$ cat src/rtl/uart_pkg.sv
// Shared UART definitions: FSM state encoding, frame-length helper and parameter legality.
package uart_pkg;

  typedef enum logic [2:0] {
    IDLE   = 3'd0,
    SYNC   = 3'd1,
    START  = 3'd2,
    DATA   = 3'd3,
    PARITY = 3'd4,
    STOP   = 3'd5
  } uart_state_e;

  localparam int unsigned UART_CNT_W = 4;

  // Bit periods in one frame: start + data + optional parity + stop.
  function automatic int unsigned frame_ticks(input int unsigned data_bits,
                                              input int unsigned stop_bits,
                                              input int unsigned parity_en);
    return 1 + data_bits + ((parity_en != 0) ? 1 : 0) + stop_bits;
  endfunction

  function automatic bit params_legal(input int unsigned data_bits,
                                      input int unsigned stop_bits,
                                      input int unsigned parity_en,
                                      input int unsigned parity_odd);
    return (data_bits >= 5) && (data_bits <= 9) &&
           ((stop_bits == 1) || (stop_bits == 2)) &&
           (parity_en <= 1) && (parity_odd <= 1);
  endfunction

endpackage

$ cat src/rtl/uart_tx_tick.sv
// UART transmitter paced by an external one-cycle bit-rate tick; frames one word
// per valid/ready handshake as start, LSB-first data, optional parity, stop bits.
module uart_tx_tick
  import uart_pkg::*;
#(
  parameter int unsigned DATA_BITS  = 8,
  parameter int unsigned STOP_BITS  = 1,
  parameter int unsigned PARITY_EN  = 0,
  parameter int unsigned PARITY_ODD = 0
) (
  input  logic                 CLK_IN,
  input  logic                 RST_IN,
  input  logic                 TICK_IN,
  input  logic [DATA_BITS-1:0] DATA_IN,
  input  logic                 VALID_IN,
  output logic                 READY_OUT,
  output logic                 TX_OUT,
  output logic                 BUSY_OUT
);

  localparam int unsigned CNT_W = UART_CNT_W;

  if (!params_legal(DATA_BITS, STOP_BITS, PARITY_EN, PARITY_ODD)) begin : g_bad_params
    $fatal(1, "uart_tx_tick: illegal parameter combination");
  end

  uart_state_e            state_q, state_d;
  logic [DATA_BITS-1:0]   shift_q, shift_d;
  logic [CNT_W-1:0]       cnt_q, cnt_d;
  logic [CNT_W-1:0]       cnt_inc;
  logic                   tx_q, tx_d;
  logic                   busy_q, busy_d;
  logic                   par_q, par_d;

  assign cnt_inc = cnt_q + CNT_W'(1);

  always_ff @(posedge CLK_IN or posedge RST_IN) begin
    if (RST_IN) begin
      state_q <= IDLE;
      shift_q <= '0;
      cnt_q   <= '0;
      tx_q    <= 1'b1;
      busy_q  <= 1'b0;
      par_q   <= 1'b0;
    end else begin
      state_q <= state_d;
      shift_q <= shift_d;
      cnt_q   <= cnt_d;
      tx_q    <= tx_d;
      busy_q  <= busy_d;
      par_q   <= par_d;
    end
  end

  // Next-state logic: every transition except the accept is gated by TICK_IN.
  always_comb begin
    state_d = state_q;
    shift_d = shift_q;
    cnt_d   = cnt_q;
    tx_d    = tx_q;
    busy_d  = busy_q;
    par_d   = par_q;
    case (state_q)
      IDLE: begin
        tx_d = 1'b1;
        if (VALID_IN) begin
          shift_d = DATA_IN;
          par_d   = (^DATA_IN) ^ 1'(PARITY_ODD);
          busy_d  = 1'b1;
          state_d = SYNC;
        end
      end
      SYNC: begin
        if (TICK_IN) begin
          tx_d    = 1'b0;
          state_d = START;
        end
      end
      START: begin
        if (TICK_IN) begin
          tx_d    = shift_q[0];
          cnt_d   = '0;
          state_d = DATA;
        end
      end
      DATA: begin
        if (TICK_IN) begin
          if (cnt_inc < CNT_W'(DATA_BITS)) begin
            // Bit 0 is already on the line, so the next bit sits at index 1.
            shift_d = shift_q >> 1;
            tx_d    = shift_q[1];
            cnt_d   = cnt_inc;
          end else if (PARITY_EN != 0) begin
            tx_d    = par_q;
            state_d = PARITY;
          end else begin
            tx_d    = 1'b1;
            cnt_d   = '0;
            state_d = STOP;
          end
        end
      end
      PARITY: begin
        if (TICK_IN) begin
          tx_d    = 1'b1;
          cnt_d   = '0;
          state_d = STOP;
        end
      end
      STOP: begin
        if (TICK_IN) begin
          if (cnt_inc < CNT_W'(STOP_BITS)) begin
            cnt_d = cnt_inc;
          end else begin
            busy_d  = 1'b0;
            state_d = IDLE;
          end
        end
      end
      default: begin
        tx_d    = 1'b1;
        busy_d  = 1'b0;
        state_d = IDLE;
      end
    endcase
  end

  assign READY_OUT = (state_q == IDLE);
  assign TX_OUT    = tx_q;
  assign BUSY_OUT  = busy_q;

endmodule

$ cat config.mk
export PLATFORM = ihp-sg13g2
export DESIGN_NAME = uart_tx_tick
export DESIGN_NICKNAME = d
export VERILOG_FILES = /design/src/rtl/uart_pkg.sv /design/src/rtl/uart_tx_tick.sv
export SDC_FILE = /design/constraint.sdc
export NUM_CORES = 1
export LEC_CHECK = 0
export BUFFER_PORTS_ARGS = -buffer_cell sg13g2_buf_1
export CORE_MARGIN = 17
export CORE_UTILIZATION = 45
export CTS_BUF_LIST = sg13g2_buf_2
export DETAILED_ROUTE_END_ITERATION = 8
export GPL_ROUTABILITY_DRIVEN = 0
export PLACE_DENSITY = 0.66
export SLEW_MARGIN = 25
export SYNTH_ARGS = -nofsm -noshare
export SYNTH_HDL_FRONTEND = slang
export SYNTH_SLANG_ARGS = --single-unit
$ cat constraint.sdc
create_clock -name CLK_IN -period 1.36 [get_ports CLK_IN]
set_input_delay 0.272 -clock CLK_IN [delete_from_list [all_inputs] [get_ports CLK_IN]]
set_output_delay 0.272 -clock CLK_IN [all_outputs]
set_load 0.02 [all_outputs]
==> impl_results.md, run 1 <==
* Total global-route track usage at 0.0486
* Internal at 0.00145 W
* First-pass GRT wire length at 4920 um
* Setup TNS at 0 ns
* Horiz. Die Dim at 97.3 um
* Slowest library cell on the worst path: dfrbpq_1
* CTS Buf Count at 5
* Post-synthesis cell type with the largest combined area: dfrbpq_1
* Die Ht at 97.3 um
* Crit path DAT at 1.26 ns
* Top post-synthesis cells by area: dfrbpq_1, mux2_1, a21o_1
* #FFs+latches synth at 17
* Kind of critical path: register to register
* Unrepaired setup endpoints after global routing: no
* CP startpoint kind: register
* Status: completed
* Port Buffers at 14
* # setup viols final at 0
* Final Net Count at 143
* Hold Crit Class: register to register
* Largest net degree at the start of global routing at 9
* Fin crit period at 1.18 ns
* Commonest non-fill, non-tap cell in the layout: buf_1
* CTS Sinks at 17
* Dpl hpwl at 2250 um
* Most used DFF post-synth: dfrbpq_1
* Slew Viols, Final at 0
* Die area at 9460 um^2
* Worst-margin pin slew at 0.251 ns
* Root Buffer: buf_2
* Clock Path Buffers at 2
* Final hold viol count at 0
* Mean area per synthesized cell at 17.7 um^2
* Worst path max stage delay at 0.23 ns
* YS warnings at 1
* Initial antenna violation count at 0
* Core area at 3800 um^2
* Global route overflow at 0
* Endpoint class of the critical path: register
* Worst EP required at 1.44 ns
* Post-synth top area share at 0.462
* Via density at 6.16
* Worst setup skew after layout at 0.00325 ns
* Seq. cell area at 833 um^2
* Worst Hold Slack at 0.319 ns
* WL/cell at 21.9 um
* Clock slew at reported path FFs at 0.06 ns
* Crit path max fanout at 8
* Max Cap Viol at 0
* Period utilization at 0.869
* Synth Cell Area at 1800 um^2
* Cts repair resizes at 0
* Register area share after synthesis at 0.462
* Most frequent cells in the layout: buf_1, dfrbpq_1, mux2_1, inv_1
* Worst skew pair latency at 0.19 ns
* Pwr dens at 1020 nW/um^2
* Cell Rows at 16
* Starting DRT DRC Count at 43
* Initial Utilization at 0.474
* Clock power share at 0.097
* # diodes at 0
* Fill cell count at 225
* Critical-path cell list: nand3_1 -> xnor2_1 -> nor3_2 -> nor2_2 -> mux2_1
* Syn nets at 114
* Area grow syn2layout at 11.2%
* Vias in the first global route at 842
* # Taps at 0
* Peak supply drop at 8.47 mV
* Post-route DRC at 0
* Leakage power at 119 nW
* Share of cells above drive strength 1 at 0.0758
* Area of the multi-input gates at 882 um^2
* CTS tree: done
* Sw Share at 0.286
* Routed Antenna Nets at 0
* Rel. slew slack at 0.900
* First-pass iteration count of the detailed router at 4
* H-tree lvl count at 2
* Flop pwr share at 0.533
* I/O pin total at 15
* Max-fanout violation count at 0
* Combinational share of power at 0.370
* Synth Instances at 102
* Post-Route WL at 2890 um
* Sw power at 0.000582 W
* Fmax at 0.847 GHz
* Via count at 813
* Distinct cells, synth at 29
* Final design utilization at 0.527
==> layout make-up <==
cell class	instances	area share
clock inverter	3	0.00815
multi-input combinational	74	0.440
timing repair buffer	26	0.0942
inverter	7	0.0190
clock buffer	5	0.0226
sequential	17	0.416
==> logic make-up after synthesis <==
family                 count (synthesis)  share of synthesized area
buffers and inverters                 11                     0.0483
AO/OA/AOI/OAI                         22                      0.133
AND/OR/NAND/NOR                       35                      0.187
multiplexers                          16                      0.161
XOR/XNOR                               1                    0.00806
flip-flops                            17                      0.462
==> worst paths after layout <==
kind                                               end                  from  cells after the start  slack (ns)
worst max-delay path            shift_q[6]$_DFFE_PP0P_  cnt_q[2]$_DFFE_PP0P_                      5        0.18
worst min-delay path                TX_OUT$_DFFE_PP1P_    TX_OUT$_DFFE_PP1P_                      1        0.32
worst max register to register  shift_q[6]$_DFFE_PP0P_  cnt_q[2]$_DFFE_PP0P_                      5        0.18
worst min register to register      TX_OUT$_DFFE_PP1P_    TX_OUT$_DFFE_PP1P_                      1        0.32
max in group asynchronous           TX_OUT$_DFFE_PP1P_                RST_IN                      3        0.67
min in group asynchronous       shift_q[7]$_DFFE_PP0P_                RST_IN                      2        0.39
==> critical path, delay by kind of cell, from the launching register on <==
kind	cells	cell delay, ns
and+or+nand+nor	3	0.42
DFF	1	0.23
muxes	1	0.22
xor gates and xnor gates	1	0.20
==> repair_timing <==
item | 4_1_cts | 5_1_grt
setup buffers | 0 | 2
endpoints found under the setup margin | 0 | 1
hold buffers | 0 | 0
==> power groups by stage <==
stage	Sequential, W	Combinational [W]	Clock (W)
2_1_floorplan	0.00105	0.000620	0
3_3_place_gp	0.00109	0.000719	0
3_5_place_dp	0.00110	0.000741	0
4_1_cts	0.00109	0.000744	0.000203
5_1_grt	0.00111	0.000831	0.000228
6_report	0.00109	0.000752	0.000198
==> cells in the mapped netlist (3+ instances only) <==
master,number
a21o_1,6
a22oi_1,4
inv_1,7
o21ai_1,6
a21oi_1,4
dfrbpq_1,17
nor3_1,3
mux2_1,16
nor2_1,4
nor4_1,3
nand2_1,6
==> layer usage <==
metal / wire length, um / part of all wire / global-route usage
Metal5: 0 / 0 / 0
Metal4: 23 / 0.0079 / 0
Metal3: 1230 / 0.43 / 0.0707
Metal2: 1640 / 0.57 / 0.132
==> per-stage QoR <==
stage	cells	setup WS [ns]	total power, W	area [um^2]
6_report	132	0.179	0.00204	2000
5_1_grt	132	0.0461	0.00217	2000
4_1_cts	130	0.170	0.00203	1990
3_5_place_dp	122	0.192	0.00184	1930
3_3_place_gp	122	0.189	0.00181	1930
2_1_floorplan	102	0.261	0.00167	1800
==> state kept, by name, summed over array words and instances, names as in the netlist <==
register	flops
cnt_q	4
TX_OUT	1
shift_q	8
BUSY_OUT	1
state_q	3
No activity file was read; power rests on OpenSTA's default activity.
==> run 2, diff against run 1 <==
MAX_ROUTING_LAYER = Metal4   (was not set)
==> run 2 against run 1 <==
Effect of this change:
- register-to-register slack about the same
- wire length decreased by 0.17%
- first-iteration DRC count increased by 7.0%
- largest cell class unchanged
- highest routed layer unchanged
==> impl_results.md, run 2 (same netlist as run 1, synthesis figures left out) <==
* Peak supply drop at 8.43 mV
* Leakage power at 119 nW
* Fmax at 0.852 GHz
* Unrepaired setup endpoints after global routing: no
* Root Buffer: buf_2
* Dpl hpwl at 2250 um
* Die area at 9460 um^2
* Horiz. Die Dim at 97.3 um
* Post-Route WL at 2890 um
* Port Buffers at 14
* Fill cell count at 225
* Sw Share at 0.284
* H-tree lvl count at 2
* Final instance area at 2000 um^2
* Critical-path cell list: nand4_1 -> a21oi_1 -> o21ai_1 -> buf_1 -> nor3_1 -> a21o_1
* Worst setup skew after layout at 0.00146 ns
* Share of cells above drive strength 1 at 0.0758
* Crit path max fanout at 6
* CTS tree: done
* Clock power share at 0.096
* Fin crit period at 1.17 ns
* Endpoint class of the critical path: register
* Starting DRT DRC Count at 46
* Area grow syn2layout at 11.2%
* Power, Total at 0.00203 W
* Max-fanout violation count at 0
* Commonest non-fill, non-tap cell in the layout: buf_1
* Crit path DAT at 1.25 ns
* Kind of critical path: register to register
* Initial antenna violation count at 0
* CTS Buf Count at 5
* Flop pwr share at 0.535
* Setup TNS at 0 ns
* Worst EP required at 1.44 ns
* # Taps at 0
* Worst-margin pin slew at 0.250 ns
* Combinational share of power at 0.369
* Slew Viols, Final at 0
* Worst skew pair latency at 0.19 ns
* Routed Antenna Nets at 0
* Most frequent cells in the layout: buf_1, dfrbpq_1, mux2_1, inv_1
* CP startpoint kind: register
* Die Ht at 97.3 um
* Clock slew at reported path FFs at 0.05 ns
* Period utilization at 0.863
* Placed Cells at 122
* Post-route DRC at 0
* WL/cell at 21.9 um
* Internal at 0.00145 W
* Clock Path Buffers at 2
* Hold Crit Class: register to register
* Slowest library cell on the worst path: dfrbpq_1
* Worst path max stage delay at 0.25 ns
* Core area at 3800 um^2
* Worst Hold Slack at 0.319 ns
* Global route overflow at 0
* Non-filler cells, final at 132
* Initial Utilization at 0.474
* Max Cap Viol at 0
* # setup viols final at 0
* CTS Sinks at 17
* Final Net Count at 143
* Final hold viol count at 0
* Sw power at 0.000577 W
* Pwr dens at 1010 nW/um^2
* First-pass GRT wire length at 4930 um
* Vias in the first global route at 849
* Dpl cell area at 1930 um^2
* Via density at 6.20
* Largest Register: shift_q
* Rel. slew slack at 0.900
* First-pass iteration count of the detailed router at 4
* Total global-route track usage at 0.0678
* Largest regs: shift_q x8, cnt_q x4, state_q x3
* Largest net degree at the start of global routing at 9
* # diodes at 0
* Status: completed
* Via count at 819
* Cell Rows at 16
* I/O pin total at 15
* Max reg flops at 8
[run 2: area by class of cell]
type,instances,area [um^2],area share
Clock buffer,5,45.4,0.0226
Clock inverter,3,16.3,0.00815
Inverter,7,38.1,0.0190
Multi-Input combinational cell,74,882,0.440
Sequential cell,17,833,0.416
Timing Repair Buffer,26,189,0.0942
[run 2: power by group through the flow]
stage	Sequential, W	Combinational (W)	Clock [W]
2_1_floorplan	0.00105	0.000620	0
3_3_place_gp	0.00109	0.000719	0
3_5_place_dp	0.00110	0.000741	0
4_1_cts	0.00109	0.000744	0.000203
5_1_grt	0.00111	0.000831	0.000228
6_report	0.00109	0.000750	0.000195
[run 2: repair_timing]
action / 4_1_cts / 5_1_grt
resized for setup: 0 / 0
hold buffers: 0 / 0
setup buffers: 0 / 2
endpoints found under the setup margin: 0 / 1
[run 2: layer usage]
layer,vias to the layer above,track usage,wire (um)
Metal1,438,-,-
Metal2,373,0.132,1630
Metal4,0,0,30
Metal3,8,0.0707,1230
Metal5,-,-,0
[run 2: final timing paths]
| check | startpoint | endpoint | slack (ns) | depth (start not counted) |
|---|---|---|---|---|
| setup / recovery | cnt_q[3]$_DFFE_PP0P_ | cnt_q[0]$_DFFE_PP0P_ | 0.19 | 6 |
| hold / removal | TX_OUT$_DFFE_PP1P_ | TX_OUT$_DFFE_PP1P_ | 0.32 | 1 |
| setup reg to reg | cnt_q[3]$_DFFE_PP0P_ | cnt_q[0]$_DFFE_PP0P_ | 0.19 | 6 |
| hold reg to reg | TX_OUT$_DFFE_PP1P_ | TX_OUT$_DFFE_PP1P_ | 0.32 | 1 |
| max in group asynchronous | RST_IN | TX_OUT$_DFFE_PP1P_ | 0.67 | 3 |
| min in group asynchronous | RST_IN | shift_q[7]$_DFFE_PP0P_ | 0.39 | 2 |
[run 2: worst max-delay path: cells and delay by family, from the launching register on]
kind                   cells  cell delay [ns]
AOI/OAI and AO/OA          3             0.39
DFF                        1             0.25
buffers and inverters      1             0.13
and+or+nand+nor            2             0.30
[run 2: per-stage QoR]
stage,util,worst slack [ns]
final,0.527,0.186
after global routing,0.527,0.0461
after CTS,0.523,0.170
after detailed placement,0.507,0.192
after global placement,0.507,0.189
after floorplan,-,0.261
==> run 3, diff against run 2 <==
PLACE_DENSITY = 0.78   (was 0.66)
==> run 3 against run 2 <==
Effect of this change:
- final cell count decreased by 3.0%
- first-iteration DRC count rose by 110%
- register-to-register slack got worse by 0.02 ns
- sequential share of layout area rose by 0.57 points
- total power fell by 1.0%
- worst hold slack gained 0.0015 ns
- fmax decreased by 1.9%
- wire length down 2.9%
- combinational power down 3.6%
- critical endpoint is now shift_q[3]$_DFFE_PP0P_
==> impl_results.md, run 3 (same netlist as run 1, synthesis figures left out) <==
* Status: completed
* Worst Setup SP: cnt_q[2]$_DFFE_PP0P_
* Port Buffers at 14
* HP Start: shift_q[2]$_DFFE_PP0P_
* Clock Path Buffers at 2
* Core area at 3800 um^2
* Metal4 WL at 73 um
* Initial Utilization at 0.474
* # diodes at 0
* Power, Total at 0.00201 W
* Reg-to-reg endpoint: shift_q[3]$_DFFE_PP0P_
* Grt Metal4 use at 0
* Endpoint class of the critical path: register
* RR Startpoint: cnt_q[2]$_DFFE_PP0P_
* Period utilization at 0.880
* Cell Rows at 16
* Global route overflow at 0
* Crit path DAT at 1.26 ns
* CTS Sinks at 17
* Via density at 6.16
* Horiz. Die Dim at 97.3 um
* Starting DRT DRC Count at 98
* CP startpoint kind: register
* Reg2Reg Setup Slack at 0.16 ns
* Hold Crit Endpoint: shift_q[2]$_DFFE_PP0P_
* Fmax at 0.836 GHz
* Worst setup skew after layout at 0.0129 ns
* Post-Route WL at 2800 um
* Post-CTS Setup Bufs at 0
* Worst skew pair latency at 0.19 ns
* Dpl hpwl at 2210 um
* Grt peak-use layer: Metal2
* Total global-route track usage at 0.0629
* Hold Crit Class: register to register
* Slowest library cell on the worst path: dfrbpq_1
* GR Util Metal3 at 0.0570
* Unrepaired setup endpoints after global routing: no
* Worst-margin pin slew at 0.303 ns
* Slew Viols, Final at 0
* # Taps at 0
* Final Net Count at 139
* Critical-path cell list: nand3_1 -> xnor2_1 -> nor3_2 -> nor2_2 -> mux2_1
* Worst Hold Slack at 0.321 ns
* Rel. slew slack at 0.879
* Vias in the first global route at 769
* Initial antenna violation count at 0
* Peak supply drop at 5.93 mV
* Final instance area at 1980 um^2
* First-pass GRT wire length at 4580 um
* Largest net degree at the start of global routing at 9
* # setup viols final at 0
* Hold-fix buffers, CTS at 0
* Share of cells above drive strength 1 at 0.0859
* Worst path max stage delay at 0.24 ns
* Largest regs: shift_q x8, cnt_q x4, state_q x3
* Worst Hold Path Cells at 1
* Via count at 788
* First-pass iteration count of the detailed router at 4
* Final hold viol count at 0
* Die area at 9460 um^2
* Pwr dens at 1020 nW/um^2
* Kind of critical path: register to register
* WL/cell at 21.9 um
* Area grow syn2layout at 9.67%
* Leakage power at 123 nW
* Clock slew at reported path FFs at 0.06 ns
* Setup TNS at 0 ns
* R2R cell count at 5
* Commonest non-fill, non-tap cell in the layout: buf_1
* CTS Buf Count at 5
* Root Buffer: buf_2
* Cts repair resizes at 0
* Max reg flops at 8
* I/O pin total at 15
* H-tree lvl count at 2
* Most frequent cells in the layout: buf_1, dfrbpq_1, mux2_1, inv_1
* Routed Antenna Nets at 0
* Max Cap Viol at 0
* Largest Register: shift_q
* Max-fanout violation count at 0
* Dpl cell area at 1910 um^2
* Die Ht at 97.3 um
* CP top delay family: simple AND/OR/NAND/NOR gates
* Metal3 Routed Length at 1030 um
* Worst EP required at 1.42 ns
* Crit path max fanout at 8
* Metal2 GRT Util at 0.134
* Metal2 Wirelength at 1700 um
* CTS tree: done
* CP Buf/Inv Count at 0
* Post-route DRC at 0
* Fin crit period at 1.20 ns
[run 3: cell count changes in the layout (fill, tap and decap cells not counted), sizes merged]
cell	previous run	this run
buf	31	27
[run 3: report_power, final]
group / total [W] / switching (W) / internal, W
logic: 0.000723 / 0.000336 / 0.000388
registers: 0.00110 / 0.000120 / 0.000975
clock network: 0.000191 / 0.000111 / 0.0000795
total: 0.00201 / 0.000567 / 0.00144
[run 3: final cells by class]
class / count / area [um^2]
multi-input cells: 74 / 882
repair buffers: 22 / 161
clock buffers: 5 / 45.4
flip-flops and latches: 17 / 833
clock inverters: 3 / 16.3
inverters: 7 / 38.1
fillers: 219 / 1830
[run 3: per-stage QoR]
step | instances | setup slack [ns] | utilization
floorplan | 102 | 0.261 | -
global placement | 120 | 0.231 | 0.503
detailed placement | 120 | 0.204 | 0.503
CTS | 128 | 0.177 | 0.520
global route | 128 | 0.0476 | 0.520
finish | 128 | 0.164 | 0.520
[run 3: layer usage]
| metal | up-vias | share of wire |
|---|---|---|
| Metal1 | 429 | - |
| Metal2 | 346 | 0.61 |
| Metal3 | 13 | 0.37 |
| Metal4 | 0 | 0.026 |
| Metal5 | - | 0 |
[run 3: how the worst max path moves through the flow]
stage | to | slack [ns] | depth (start not counted)
2_1_floorplan | shift_q[1]$_DFFE_PP0P_ | 0.26 | 5
3_3_place_gp | shift_q[6]$_DFFE_PP0P_ | 0.23 | 5
3_5_place_dp | shift_q[6]$_DFFE_PP0P_ | 0.20 | 5
4_1_cts | shift_q[6]$_DFFE_PP0P_ | 0.18 | 5
5_1_grt | cnt_q[1]$_DFFE_PP0P_ | 0.05 | 5
6_report | shift_q[3]$_DFFE_PP0P_ | 0.16 | 5
